<file path="src/rtl/mc_sequencer.sv">
// mc_sequencer: multi-cycle control sequencer for the MIPS multi-cycle core.
// Walks FETCH/DECODE/EXEC/MEM/WB/JUMP and emits the per-cycle datapath strobes.
// The decoded control bundle is captured once per instruction in DECODE.
// A counter tracks how many instructions have retired.
module mc_sequencer #(
    parameter int CNT_W = 16
) (
    input  logic             clock,
    input  logic             resetn,
    input  logic [1:0]       ALUop,
    input  logic             ALUsrc,
    input  logic             Branch,
    input  logic             bne,
    input  logic             Jnot,
    input  logic             sijal,
    input  logic             MemRd,
    input  logic             MemWr,
    input  logic             MemtoReg,
    input  logic             REGdst,
    input  logic             RegWrite,
    input  logic             zero,
    input  logic             mem_ready,
    output logic             PCWrite,
    output logic             IorD,
    output logic             MemRead,
    output logic             MemWrite,
    output logic             IRWrite,
    output logic             RegWr,
    output logic [1:0]       RegDstSel,
    output logic [1:0]       WbSel,
    output logic             ALUSrcA,
    output logic [1:0]       ALUSrcB,
    output logic [1:0]       ALUOpOut,
    output logic [1:0]       PCSource,
    output logic [2:0]       state,
    output logic [CNT_W-1:0] retired
);

    typedef enum logic [2:0] {
        RST    = 3'd0,
        FETCH  = 3'd1,
        DECODE = 3'd2,
        EXEC   = 3'd3,
        MEM    = 3'd4,
        WB     = 3'd5,
        JUMP   = 3'd6
    } state_t;

    // Jnot is only needed to pick EXEC vs JUMP in DECODE, so it is not kept.
    typedef struct packed {
        logic [1:0] ALUop;
        logic       ALUsrc;
        logic       Branch;
        logic       bne;
        logic       sijal;
        logic       MemRd;
        logic       MemWr;
        logic       MemtoReg;
        logic       REGdst;
        logic       RegWrite;
    } ctl_t;

    state_t           state_q, state_d;
    ctl_t             ctl_q, ctl_d;
    logic [CNT_W-1:0] retired_q, retired_d;

    // State, latched control bundle and retire count; reset aborts any instruction.
    always_ff @(posedge clock or negedge resetn) begin
        if (!resetn) begin
            state_q   <= RST;
            ctl_q     <= '0;
            retired_q <= '0;
        end else begin
            state_q   <= state_d;
            ctl_q     <= ctl_d;
            retired_q <= retired_d;
        end
    end

    // Next-state decode and combinational strobes for the current phase.
    always_comb begin
        state_d   = RST;
        ctl_d     = ctl_q;
        PCWrite   = 1'b0;
        IorD      = 1'b0;
        MemRead   = 1'b0;
        MemWrite  = 1'b0;
        IRWrite   = 1'b0;
        RegWr     = 1'b0;
        RegDstSel = 2'b00;
        WbSel     = 2'b00;
        ALUSrcA   = 1'b0;
        ALUSrcB   = 2'b00;
        ALUOpOut  = 2'b00;
        PCSource  = 2'b00;
        case (state_q)
            RST: begin
                state_d = FETCH;
            end
            FETCH: begin
                MemRead = 1'b1;
                ALUSrcB = 2'b01;
                state_d = FETCH;
                if (mem_ready) begin
                    IRWrite = 1'b1;
                    PCWrite = 1'b1;
                    state_d = DECODE;
                end
            end
            DECODE: begin
                ALUSrcB        = 2'b11;
                ctl_d.ALUop    = ALUop;
                ctl_d.ALUsrc   = ALUsrc;
                ctl_d.Branch   = Branch;
                ctl_d.bne      = bne;
                ctl_d.sijal    = sijal;
                ctl_d.MemRd    = MemRd;
                ctl_d.MemWr    = MemWr;
                ctl_d.MemtoReg = MemtoReg;
                ctl_d.REGdst   = REGdst;
                ctl_d.RegWrite = RegWrite;
                state_d        = Jnot ? EXEC : JUMP;
            end
            EXEC: begin
                ALUSrcA = 1'b1;
                ALUSrcB = ctl_q.ALUsrc ? 2'b10 : 2'b00;
                if (ctl_q.Branch || ctl_q.bne) begin
                    ALUOpOut = 2'b01;
                    PCSource = 2'b01;
                    PCWrite  = (ctl_q.Branch & zero) | (ctl_q.bne & ~zero);
                    state_d  = FETCH;
                end else begin
                    ALUOpOut = ctl_q.ALUop;
                    if (ctl_q.MemRd || ctl_q.MemWr) begin
                        state_d = MEM;
                    end else if (ctl_q.RegWrite) begin
                        state_d = WB;
                    end else begin
                        state_d = FETCH;
                    end
                end
            end
            MEM: begin
                IorD     = 1'b1;
                MemRead  = ctl_q.MemRd;
                MemWrite = ctl_q.MemWr;
                state_d  = MEM;
                if (mem_ready) begin
                    state_d = ctl_q.MemRd ? WB : FETCH;
                end
            end
            WB: begin
                RegWr     = 1'b1;
                RegDstSel = ctl_q.REGdst ? 2'b01 : 2'b00;
                WbSel     = ctl_q.MemtoReg ? 2'b01 : 2'b00;
                state_d   = FETCH;
            end
            JUMP: begin
                PCWrite  = 1'b1;
                PCSource = 2'b10;
                if (ctl_q.sijal) begin
                    RegWr     = 1'b1;
                    RegDstSel = 2'b10;
                    WbSel     = 2'b10;
                end
                state_d = FETCH;
            end
            default: begin
                state_d = RST;
            end
        endcase
    end

    // An instruction retires when control returns to FETCH from a final phase.
    always_comb begin
        retired_d = retired_q;
        if (state_d == FETCH &&
            (state_q == EXEC || state_q == MEM || state_q == WB || state_q == JUMP)) begin
            retired_d = retired_q + CNT_W'(1);
        end
    end

    assign state   = state_q;
    assign retired = retired_q;

endmodule
</file>
<file path="config.mk">
export PLATFORM = asap7
export DESIGN_NAME = mc_sequencer
export DESIGN_NICKNAME = d
export VERILOG_FILES = /design/src/rtl/mc_sequencer.sv
export SDC_FILE = /design/constraint.sdc
export NUM_CORES = 1
export LEC_CHECK = 0
export BUFFER_PORTS_ARGS = -buffer_cell BUFx2_ASAP7_75t_R
export CAP_MARGIN = 20
export CELL_PAD_IN_SITES_DETAIL_PLACEMENT = 1
export CELL_PAD_IN_SITES_GLOBAL_PLACEMENT = 1
export CORE_MARGIN = 1
export CORE_UTILIZATION = 45
export CORNER = BC
export CTS_CLUSTER_SIZE = 8
export DETAILED_ROUTE_END_ITERATION = 16
export GPL_TIMING_DRIVEN = 0
export PLACE_DENSITY_LB_ADDON = 0.1
export RECOVER_POWER = 25
export SLEW_MARGIN = 20
export SYNTH_ARGS = -nofsm -noshare
export SYNTH_HDL_FRONTEND = slang
export SYNTH_SLANG_ARGS = --single-unit
</file>
<file path="constraint.sdc">
# times in ps, capacitances in fF
create_clock -name clock -period 630 [get_ports clock]
set_input_delay 63 -clock clock [delete_from_list [all_inputs] [get_ports clock]]
set_output_delay 63 -clock clock [all_outputs]
set_load 3 [all_outputs]
</file>
==> reports/qor.tcl, run 1 <==
set qor(critical-path-max-stage-delay_ps) 48
set qor(type_of_element_launching_the_critical_path) {register}
set qor(design_area_sq_um) 31.73
set qor(synth_area_per_cell_sq_um) 0.1477
set qor(worst_hold_path_type) {in -> reg}
set qor(post_cts.resized_instances) 0
set qor(post_dp_cell_area_sq_um) 30.88
set qor(io_buffer_count) 51
set qor(grt_remaining_overflow) 0
set qor(htreeDepth) 2
set qor(fin_util) 0.6199
set qor(cts.sink_count) 30
set qor(worst_setup_hold_path_clk_slew_ps) 22
set qor(yosys.cell_types.count) 33
set qor(share_of_the_synthesized_netlist_area_taken_by_xor_and_xnor_gates) 0.09510
set qor(wl_m3_um) 228
set qor(synth_area_leader_cell) {DFFASRHQNx1_ASAP7_75t_R}
set qor(areaGrowthSynthToFinish_pct) 30.14
set qor(setup_total_negative_slack_ps) 0
set qor(max_cap_viol_count) 0
set qor(final_hold_viol_count) 0
set qor(sum_of_routed_wire_length_over_all_layers_um) 492
set qor(detailedPlacementHpwl_um) 381.8
set qor(synth_comb_area_leader) {simple AND/OR/NAND/NOR gates}
set qor(fin_crit_ps) 273.8
set qor(finalMaxSlewViolations) 0
set qor(root_buffer) {BUFx2_ASAP7_75t_R}
set qor(grt_max_degree) 31
set qor(grt_pass1_wl_um) 796
set qor(ant_nets) 0
set qor(clock_power_share) 0.141
set qor(cts.hold.buffers_added) 0
set qor(int_power_w) 0.0002293
set qor(rsz0062_at_grt) {no}
set qor(start_util) 0.4764
set qor(initialDrtViolationCount) 12
set qor(switching_power_w) 0.0001640
set qor(most_numerous_cell_on_the_critical_path) {BUFx2_ASAP7_75t_R}
set qor(placement_rows) 26
set qor(crit_path_cell_trace) {BUFx2 > AND3x1 > BUFx3 > OA211x2 > OR3x1 > BUFx2}
set qor(worst-slew-pin-transition_ps) 99.86
set qor(combinational_share_of_power) 0.551
set qor(drt_pass1_iterations) 4
set qor(grt_use_total) 0.07116
set qor(synth_area_sq_um) 24.38
set qor(core_area_sq_um) 51.18
set qor(antennaDiodeCount) 0
set qor(achievable-frequency_mhz) 3652
set qor(outcome) {finished clean}
set qor(yosys.area.top_type_share) 0.4665
set qor(period_share) 0.4347
set qor(worst_path_max_delay_cell) {DFFASRHQNx1_ASAP7_75t_R}
set qor(worst_ep_required_ps) 567
set qor(post-cts-setup-buffers) 0
set qor(synth.yosys.seq_area_share) 0.4665
set qor(cts_buffers) 5
set qor(cp_data_arrival_time_ps) 211
set qor(grt_pass1_vias) 1735
set qor(worst-path-max-fanout) 10
set qor(cellLeakagePower_nw) 16.69
set qor(final_layout_size_suffix_gt1_frac) 0.3874
set qor(synth.yosys.warnings) 1
set qor(critical_path_class) {reg -> out}
set qor(insertion_delay_ps) 37
set qor(instances_no_fill) 305
set qor(design.portCount) 52
set qor(tritoncts_clock_tree) {done}
set qor(synth-simple-area-share) 0.2362
set qor(cts_buffer_depth) 2
set qor(die-height_um) 9.360
set qor(layout.filler_cells) 391
set qor(synth.area.top_cells) {DFFASRHQNx1_ASAP7_75t_R 47%, NOR2x1_ASAP7_75t_R 6.5%, XNOR2x2_ASAP7_75t_R 5.3%}
set qor(p_per_area_mw_per_mm2) 12400
set qor(synth_cells) 165
set qor(routedWlPerCell_um) 1.613
set qor(synth.ff_latch_count) 30
set qor(avgViaCountPerCell) 5.813
set qor(dieWidth_um) 9.360
set qor(synth-compound-area-share) 0.09988
set qor(clock_skew_ps) 3.260
set qor(capturing_element_type_of_the_critical_path) {output port}
set qor(post_synth_fa_ha_maj_area_fraction) 0
set qor(globalplace.congestion) 0.5276
set qor(finalSetupViolCount) 0
set qor(wl_m2_um) 185
set qor(drcViolationCount) 0
set qor(power.sequential.fraction) 0.308
set qor(timing.slew.headroom) 0.6879
set qor(vias) 1773
set qor(netSwitchingFraction) 0.4170
set qor(placed_cells_incl_taps) 297
set qor(highest_ir_drop_seen_on_vdd_mv) 2.231
set qor(finish.net_count) 268
set qor(overall_die_area_sq_um) 87.61
set qor(routed-wl-m4_um) 54
-- final cells by class --
class	instances	area (sq um)	share of cell area
timing repair buffer	51	3.718	0.1172
clock buffer	8	0.8456	0.02665
tap	52	1.516	0.04779
buffer	10	1.123	0.03539
multi-input combinational	98	10.51	0.3313
tie	30	1.312	0.04136
inverter	26	1.327	0.04182
sequential	30	11.37	0.3585
-- synthesized netlist by cell type --
| cell type | count |
|---|---|
| DFFASRHQNx1_ASAP7_75t_R | 30 |
| INVx1_ASAP7_75t_R | 24 |
| NOR2x1_ASAP7_75t_R | 18 |
| AO21x1_ASAP7_75t_R | 13 |
| AND2x2_ASAP7_75t_R | 8 |
| XNOR2x2_ASAP7_75t_R | 8 |
| OR5x1_ASAP7_75t_R | 6 |
| AND3x1_ASAP7_75t_R | 5 |
| BUFx2_ASAP7_75t_R | 5 |
| OR3x1_ASAP7_75t_R | 5 |
| OR4x1_ASAP7_75t_R | 5 |
| XNOR2x1_ASAP7_75t_R | 5 |
| NAND2x1_ASAP7_75t_R | 4 |
| OAI21x1_ASAP7_75t_R | 4 |
| OA21x2_ASAP7_75t_R | 3 |
| AND4x1_ASAP7_75t_R | 2 |
| BUFx6f_ASAP7_75t_R | 2 |
| OAI22x1_ASAP7_75t_R | 2 |
| OR3x4_ASAP7_75t_R | 2 |
| AND4x2_ASAP7_75t_R | 1 |
| AOI21x1_ASAP7_75t_R | 1 |
| BUFx12f_ASAP7_75t_R | 1 |
| BUFx3_ASAP7_75t_R | 1 |
| BUFx4f_ASAP7_75t_R | 1 |
| INVx11_ASAP7_75t_R | 1 |
| INVx4_ASAP7_75t_R | 1 |
| NOR3x1_ASAP7_75t_R | 1 |
| OA211x2_ASAP7_75t_R | 1 |
| OR2x2_ASAP7_75t_R | 1 |
| OR3x2_ASAP7_75t_R | 1 |
| OR4x2_ASAP7_75t_R | 1 |
| TIEHIx1_ASAP7_75t_R | 1 |
| XOR2x2_ASAP7_75t_R | 1 |
-- layer usage --
layer  vias to the layer above  GRT usage  share of wire
M3                         106     0.1382           0.46
M6                           0          0              0
M4                          31    0.03704           0.11
M2                         965     0.1463           0.38
M5                           0    0.02790          0.049
M1                         671          -              -
M7                           -          0              0
-- metrics by stage --
| stage | worst slack, ps | hold WS (ps) | power [W] |
|---|---|---|---|
| floorplan | 398.8 | 46.10 | 0.0002929 |
| global route | 350.5 | 33.86 | 0.0004060 |
| finish | 356.2 | 36.28 | 0.0003933 |
| global placement | 385.2 | 45.73 | 0.0003384 |
| detailed placement | 384.2 | 47.25 | 0.0003406 |
| CTS | 355.7 | 35.77 | 0.0003955 |
-- kinds of logic (layout without fill, tap and decap cells) --
family | Yosys count | count (layout)
buffers and inverters | 36 | 95
xor gates and xnor gates | 14 | 14
AOI/OAI and AO/OA | 24 | 24
and+or+nand+nor | 60 | 60
DFF | 30 | 30
other | 1 | 30
-- critical path: cells and delay by family (launching register included) --
family          cells  cell delay (ps)
compound gates      1               26
buf+inv             3               61
simple gates        2               36
flops               1               48
-- path summary, 6_finish.rpt --
check	startpoint	endpoint	slack, ps	depth (start not counted)
hold reg to reg	retired[14]	retired[14]	47	2
min in group asynchronous	resetn	retired[13]	37	1
hold / removal	MemtoReg	ctl_q[2]	36	2
setup reg to reg	state[0]	retired[7]	381	9
max in group asynchronous	resetn	ctl_q[6]	569	1
setup / recovery	state[2]	PCWrite	356	6
-- power by group through the flow --
stage	Combinational [W]	Clock [W]	Sequential (W)
floorplan	0.000173	0	0.000120
global placement	0.000216	0	0.000123
detailed placement	0.000217	0	0.000123
CTS	0.000218	0.0000557	0.000121
global route	0.000225	0.0000574	0.000123
finish	0.000217	0.0000553	0.000121
-- cells in the final DEF, fill, tap and decap left out, drive strengths merged, types with 2 or more instances in the layout --
cell type,n
TIEHI,30
OA21,3
NOR2,18
BUF,69
OR5,6
AO21,13
OAI21,4
NAND2,4
AND4,3
OR4,6
OR3,8
AND2,8
AND3,5
XNOR2,13
OAI22,2
DFFASRHQN,30
INV,26
-- flip-flops by register name (all words and copies together) (netlist names) --
register  count
ctl_q        11
state         3
retired      16
Note: power is estimated with default switching activity, not from simulation.
==> run 2: changes to the inputs <==
--- a/config.mk
+++ b/config.mk
@@ -10,7 +10,7 @@
 export CELL_PAD_IN_SITES_DETAIL_PLACEMENT = 1
 export CELL_PAD_IN_SITES_GLOBAL_PLACEMENT = 1
 export CORE_MARGIN = 1
-export CORE_UTILIZATION = 45
+export CORE_UTILIZATION = 38
 export CORNER = BC
 export CTS_CLUSTER_SIZE = 8
 export DETAILED_ROUTE_END_ITERATION = 16
==> constraint.sdc (replaced) <==
# times in ps, capacitances in fF
create_clock -name clock -period 225 [get_ports clock]
set_input_delay 22.5 -clock clock [delete_from_list [all_inputs] [get_ports clock]]
set_output_delay 22.5 -clock clock [all_outputs]
set_load 3 [all_outputs]
==> reports/qor.tcl, run 2 (synthesized netlist as in run 1, its figures left out) <==
set qor(max_cap_viol_count) 0 ;# unchanged
set qor(core_area_sq_um) 62.15 ;# +21%
set qor(instances_no_fill) 335 ;# +9.8%
set qor(highest_ir_drop_seen_on_vdd_mv) 6.723 ;# +200%
set qor(worst_hold_path_type) {in -> reg}
set qor(areaGrowthSynthToFinish_pct) 40.85
set qor(achievable-frequency_mhz) 4326
set qor(start_util) 0.3922 ;# -0.08414
set qor(detailedPlacementHpwl_um) 366.5 ;# -4.0%
set qor(cts_buffers) 5 ;# unchanged
set qor(worst-path-max-fanout) 8 ;# -2
set qor(ant_nets) 0 ;# unchanged
set qor(dr_top_layer) {M5}
set qor(routedWlPerCell_um) 1.493 ;# -7.5%
set qor(startpoint) {state[0]}
set qor(cellLeakagePower_nw) 18.90 ;# +13%
set qor(design_power_total_w) 0.001200 ;# +210%
set qor(outcome) {finished with violations}
set qor(insertion_delay_ps) 37 ;# about the same
set qor(root_buffer) {BUFx2_ASAP7_75t_R}
set qor(final_common_cell) {BUFx2_ASAP7_75t_R}
set qor(timing.slew.headroom) 0.6634 ;# -0.02452
set qor(worstReg2RegStart) {state[0]}
set qor(placement_rows) 29 ;# +12%
set qor(violations) {setup timing}
set qor(fin_util) 0.5524 ;# -0.06751
set qor(final.hold.worst_slack_ps) 2.601 ;# -33.68 ps
set qor(largest_register_ffs) 16 ;# unchanged
set qor(grt_remaining_overflow) 0 ;# unchanged
set qor(globalplace.congestion) 0.5203 ;# -1.4%
set qor(drt_pass1_iterations) 2 ;# -2
set qor(rsz0062_at_grt) {yes}
set qor(worst-r2r-setup-slack_ps) -6 ;# -387 ps
set qor(clock_skew_ps) 3.417 ;# +0.1568 ps
set qor(design.portCount) 52 ;# unchanged
set qor(worst_setup_hold_path_clk_slew_ps) 23 ;# about the same
set qor(p_per_area_mw_per_mm2) 34960 ;# +180%
set qor(grt_use_total) 0.06354 ;# -0.007619
set qor(wl_m2_um) 208 ;# +12%
set qor(dieWidth_um) 10.01 ;# +6.9%
set qor(final_layout_size_suffix_gt1_frac) 0.4513 ;# +0.06391
set qor(cts_buffer_depth) 2 ;# unchanged
set qor(io_buffer_count) 51 ;# unchanged
set qor(period_share) 1.027
set qor(tritoncts_clock_tree) {done}
set qor(finalMaxSlewViolations) 0 ;# unchanged
set qor(initialDrtViolationCount) 40 ;# +28
set qor(routed-wl-m4_um) 44 ;# -19%
set qor(cp-endpoint) {retired[3]}
set qor(htreeDepth) 2 ;# unchanged
set qor(grt_pass1_wl_um) 810 ;# +1.8%
set qor(cp_data_arrival_time_ps) 255 ;# +44 ps
set qor(drcViolationCount) 0 ;# unchanged
set qor(worst_r2r_endpoint) {retired[3]}
set qor(final_cell_mix) {69 x BUFx2_ASAP7_75t_R, 30 x DFFASRHQNx1_ASAP7_75t_R, 30 x TIEHIx1_ASAP7_75t_R}
set qor(grt_max_degree) 31 ;# unchanged
set qor(overall_die_area_sq_um) 100.2 ;# +14%
set qor(finalSetupViolCount) 12 ;# +12
set qor(grt_pass1_vias) 1850 ;# +6.6%
set qor(finish.net_count) 292 ;# +9.0%
set qor(setup_total_negative_slack_ps) -44.36 ;# -44.36 ps
set qor(cts.sink_count) 30 ;# unchanged
set qor(critical_path_class) {reg -> reg}
set qor(wl_m3_um) 228 ;# unchanged
set qor(die-height_um) 10.01 ;# +6.9%
set qor(antennaDiodeCount) 0 ;# unchanged
set qor(rr_worst_depth) 8 ;# -1
set qor(avgViaCountPerCell) 5.633 ;# -3.1%
set qor(placed_cells_incl_taps) 303 ;# +2.0%
set qor(worst-slew-pin-transition_ps) 107.7 ;# +7.845 ps
set qor(worst_ep_required_ps) 249 ;# -318 ps
set qor(min-delay-start) {Jnot}
set qor(type_of_element_launching_the_critical_path) {register}
set qor(capturing_element_type_of_the_critical_path) {register}
set qor(sum_of_routed_wire_length_over_all_layers_um) 500 ;# +1.6%
set qor(final_hold_viol_count) 0 ;# unchanged
set qor(finalWorstSetupSlack_ps) -6.143 ;# -362.3 ps
set qor(fin_crit_ps) 231.1
set qor(vias) 1887 ;# +6.4%
run 2: changes by cell type in the layout (fill, tap and decap cells not counted), sizes merged:
cell | previous run | this run
BUF | 69 | 92
INV | 26 | 27
run 2: worst max-delay path, stage by stage, from the launching register on:
cell	delay [ps]
DFFASRHQNx1_ASAP7_75t_R	45
BUFx12_ASAP7_75t_R	23
BUFx12f_ASAP7_75t_R	14
AND4x2_ASAP7_75t_R	13
OR3x1_ASAP7_75t_R	21
OR4x2_ASAP7_75t_R	41
BUFx6f_ASAP7_75t_R	20
OR4x1_ASAP7_75t_R	27
XNOR2x1_ASAP7_75t_R	10
run 2: worst min-delay path by stage:
stage                            to  slack (ps)  cells after the start
after floorplan            ctl_q[0]           6                      0
after global placement     ctl_q[6]          37                      2
after detailed placement  ctl_q[10]          38                      2
after CTS                  state[2]           1                      3
after global routing       state[2]         0.7                      3
final                      state[2]           3                      3
run 2: area by class of cell:
type	count	area, sq um
timing repair buffer	77	6.036
sequential	30	11.37
tie	30	1.312
clock buffer	7	0.7727
tap	58	1.691
fill	472	27.82
inverter	26	1.327
buffer	8	0.9623
multi-input combinational	98	10.77
clock inverter	1	0.08748
run 2: metrics by stage:
step | instance area, sq um | setup WS (ps)
after floorplan | 25.62 | -4.918
after global placement | 31.03 | -13.26
after detailed placement | 31.03 | -12.98
after CTS | 33.99 | -7.806
after global routing | 34.34 | -12.81
final | 34.34 | -6.143
run 2: timing repair:
action | CTS | global route
setup endpoints to repair | 17 | 19
hold buffers | 12 | 0
pin swaps | 7 | 8
endpoints found under the hold margin | 16 | 0
cloned | 1 | 0
gates resized for setup | 7 | 5
setup buffers | 11 | 2
run 2: layer usage:
layer	vias up	GRT usage
M5	0	0.02298
M3	90	0.1157
M2	1048	0.1433
M1	715	-
M7	-	0
M4	34	0.03102
M6	0	0
run 2: power breakdown:
group | leakage [nW] | internal [W] | total (W) | switching [W]
logic | 14.9 | 0.000367 | 0.000716 | 0.000349
registers | 3.32 | 0.000266 | 0.000328 | 0.0000624
clock network | 0.663 | 0.0000824 | 0.000156 | 0.0000734
total | 18.9 | 0.000716 | 0.00120 | 0.000485
==> run 3: changes to the inputs <==
--- a/config.mk
+++ b/config.mk
@@ -5,18 +5,18 @@
 export SDC_FILE = /design/constraint.sdc
 export NUM_CORES = 1
 export LEC_CHECK = 0
-export BUFFER_PORTS_ARGS = -buffer_cell BUFx2_ASAP7_75t_R
+export BUFFER_PORTS_ARGS = -buffer_cell BUFx3_ASAP7_75t_R
 export CAP_MARGIN = 20
 export CELL_PAD_IN_SITES_DETAIL_PLACEMENT = 1
 export CELL_PAD_IN_SITES_GLOBAL_PLACEMENT = 1
 export CORE_MARGIN = 1
 export CORE_UTILIZATION = 38
 export CORNER = BC
-export CTS_CLUSTER_SIZE = 8
 export DETAILED_ROUTE_END_ITERATION = 16
 export GPL_TIMING_DRIVEN = 0
 export PLACE_DENSITY_LB_ADDON = 0.1
 export RECOVER_POWER = 25
+export SETUP_SLACK_MARGIN = 40.0
 export SLEW_MARGIN = 20
 export SYNTH_ARGS = -nofsm -noshare
 export SYNTH_HDL_FRONTEND = slang
==> reports/qor.tcl, run 3 (synthesized netlist as in run 1, its figures left out) <==
set qor(tritoncts_clock_tree) {done}
set qor(ant_nets) 0 ;# unchanged
set qor(htreeDepth) 2 ;# unchanged
set qor(routedWlPerCell_um) 1.599 ;# +7.2%
set qor(finalSetupViolCount) 12 ;# unchanged
set qor(int_power_w) 0.0008020 ;# +12%
set qor(final_layout_size_suffix_gt1_frac) 0.4683 ;# +0.01705
set qor(largest_register_ffs) 16 ;# unchanged
set qor(critical_path_class) {reg -> reg}
set qor(avgViaCountPerCell) 5.547 ;# -1.5%
set qor(power.sequential.fraction) 0.251 ;# -0.022
set qor(combinational_share_of_power) 0.621 ;# +0.024
set qor(grt_pass1_vias) 1894 ;# +2.4%
set qor(core_area_sq_um) 62.15 ;# unchanged
set qor(clock_skew_ps) 3.500 ;# +0.08234 ps
set qor(clock_power_share) 0.128 ;# -0.002
set qor(timing.slew.headroom) 0.6877 ;# +0.02433
set qor(finalMaxSlewViolations) 0 ;# unchanged
set qor(grt_max_degree) 31 ;# unchanged
set qor(wl_m3_um) 258 ;# +13%
set qor(routed-wl-m4_um) 40 ;# -9.1%
set qor(vias) 1897 ;# +0.53%
set qor(rsz0062_at_grt) {yes}
set qor(post_dp_cell_area_sq_um) 31.77 ;# +2.4%
set qor(worst-path-max-fanout) 8 ;# unchanged
set qor(globalplace.congestion) 0.5139 ;# -1.2%
set qor(grt_remaining_overflow) 0 ;# unchanged
set qor(p_per_area_mw_per_mm2) 36110 ;# +3.3%
set qor(finish.net_count) 299 ;# +2.4%
set qor(switching_power_w) 0.0005110 ;# +5.4%
set qor(worst-slew-pin-transition_ps) 99.92 ;# -7.786 ps
set qor(antennaDiodeCount) 0 ;# unchanged
set qor(achievable-frequency_mhz) 4235 ;# -2.1%
set qor(outcome) {finished with violations}
set qor(highest_ir_drop_seen_on_vdd_mv) 5.918 ;# -12%
set qor(finalWorstSetupSlack_ps) -11.10 ;# -4.958 ps
set qor(cellLeakagePower_nw) 21.66 ;# +15%
set qor(final_cell_mix) {58 x BUFx3_ASAP7_75t_R, 30 x DFFASRHQNx1_ASAP7_75t_R, 30 x TIEHIx1_ASAP7_75t_R}
set qor(worst_setup_hold_path_clk_slew_ps) 25 ;# about the same
set qor(insertion_delay_ps) 37 ;# about the same
set qor(setup_total_negative_slack_ps) -62.89 ;# -18.54 ps
set qor(start_util) 0.3922 ;# unchanged
set qor(detailedPlacementHpwl_um) 371 ;# +1.2%
set qor(dieWidth_um) 10.01 ;# unchanged
set qor(max_cap_viol_count) 0 ;# unchanged
set qor(type_of_element_launching_the_critical_path) {register}
set qor(violations) {setup timing}
set qor(design.portCount) 52 ;# unchanged
set qor(sum_of_routed_wire_length_over_all_layers_um) 547 ;# +9.4%
set qor(drt_pass1_iterations) 2 ;# unchanged
set qor(fin_crit_ps) 236.1 ;# +4.958 ps
set qor(final_hold_viol_count) 0 ;# unchanged
set qor(initialDrtViolationCount) 31 ;# -23%
set qor(root_buffer) {BUFx2_ASAP7_75t_R}
set qor(drcViolationCount) 0 ;# unchanged
set qor(period_share) 1.049 ;# +0.02204
set qor(placed_cells_incl_taps) 303 ;# unchanged
set qor(cts_buffer_depth) 2 ;# unchanged
set qor(overall_die_area_sq_um) 100.2 ;# unchanged
set qor(cp_data_arrival_time_ps) 259 ;# +4 ps
set qor(dr_top_layer) {M5}
set qor(cts_buffers) 5 ;# unchanged
set qor(areaGrowthSynthToFinish_pct) 49.16
set qor(capturing_element_type_of_the_critical_path) {register}
set qor(worst_hold_path_type) {in -> reg}
set qor(instances_no_fill) 342 ;# +2.1%
set qor(die-height_um) 10.01 ;# unchanged
set qor(worst_ep_required_ps) 248 ;# about the same
set qor(grt_pass1_wl_um) 880 ;# +8.6%
set qor(wl_m2_um) 221 ;# +6.3%
set qor(io_buffer_count) 51 ;# unchanged
set qor(grt_use_total) 0.06963 ;# +0.006089
set qor(cts.sink_count) 30 ;# unchanged
set qor(netSwitchingFraction) 0.3892 ;# -0.01466
set qor(design_area_sq_um) 36.36 ;# +5.9%
set qor(placement_rows) 29 ;# unchanged
set qor(final_common_cell) {BUFx3_ASAP7_75t_R}
[run 3: cell types whose count changed in the layout (fill, tap and decap cells not counted), sizes merged]
cell  previous run  this run
BUF             92        99
[run 3: critical path, stage by stage, from the launching register on]
cell	delay, ps
DFFASRHQNx1_ASAP7_75t_R	45
BUFx12_ASAP7_75t_R	21
INVx11_ASAP7_75t_R	5
AND4x1_ASAP7_75t_R	14
BUFx6f_ASAP7_75t_R	13
OR3x1_ASAP7_75t_R	22
OR4x2_ASAP7_75t_R	39
BUFx6f_ASAP7_75t_R	19
OR4x1_ASAP7_75t_R	29
XNOR2x1_ASAP7_75t_R	10
[run 3: timing repair]
| action | 4_1_cts | 5_1_grt |
|---|---|---|
| cloned | 1 | 0 |
| pin swaps | 6 | 3 |
| hold buffers | 13 | 0 |
| endpoints found under the setup margin | 32 | 41 |
| gates resized for setup | 21 | 9 |
| hold endpoints to repair | 42 | 0 |
| setup buffers | 13 | 4 |
[run 3: cell type report]
cell class	instances	area (sq um)
timing repair buffer	82	7.727
tie	30	1.312
clock inverter	1	0.07290
inverter	26	1.371
tap	58	1.691
sequential	30	11.37
clock buffer	7	0.8311
fill	455	25.79
multi-input combinational	98	10.76
buffer	10	1.225
[run 3: per-stage QoR]
stage               setup WS (ps)  hold slack [ps]  utilization  total power (W)
floorplan                  -4.703            5.597            -        0.0008175
detailed placement         -13.62            31.91       0.5111        0.0009828
finish                     -11.10            6.396       0.5850         0.001313
global placement           -13.90            31.73       0.5111        0.0009799
CTS                        -10.32           0.5129       0.5747         0.001276
global route               -17.68            5.413       0.5850         0.001360
[run 3: worst paths after layout]
check | slack, ps | from | endpoint | depth (start not counted)
worst max-delay path | -11 | state[0] | retired[3] | 9
worst min-delay path | 6 | REGdst | ctl_q[1] | 3
worst max register to register | -11 | state[0] | retired[3] | 9
worst min register to register | 47 | retired[14] | retired[14] | 2
max in group asynchronous | 193 | resetn | ctl_q[3] | 2
min in group asynchronous | 9 | resetn | state[1] | 2
[run 3: metal layers]
metal,vias up,GRT usage
M1,731,-
M2,1047,0.1573
M3,87,0.1329
M4,32,0.02612
M5,0,0.02426
M6,0,0
M7,-,0
[run 3: power groups by stage]
stage,Combinational [W],Clock [W],Sequential [W]
CTS,0.000778,0.000170,0.000328
finish,0.000816,0.000168,0.000329
floorplan,0.000483,0,0.000335
detailed placement,0.000640,0,0.000343
global placement,0.000638,0,0.000342
global route,0.000850,0.000176,0.000335
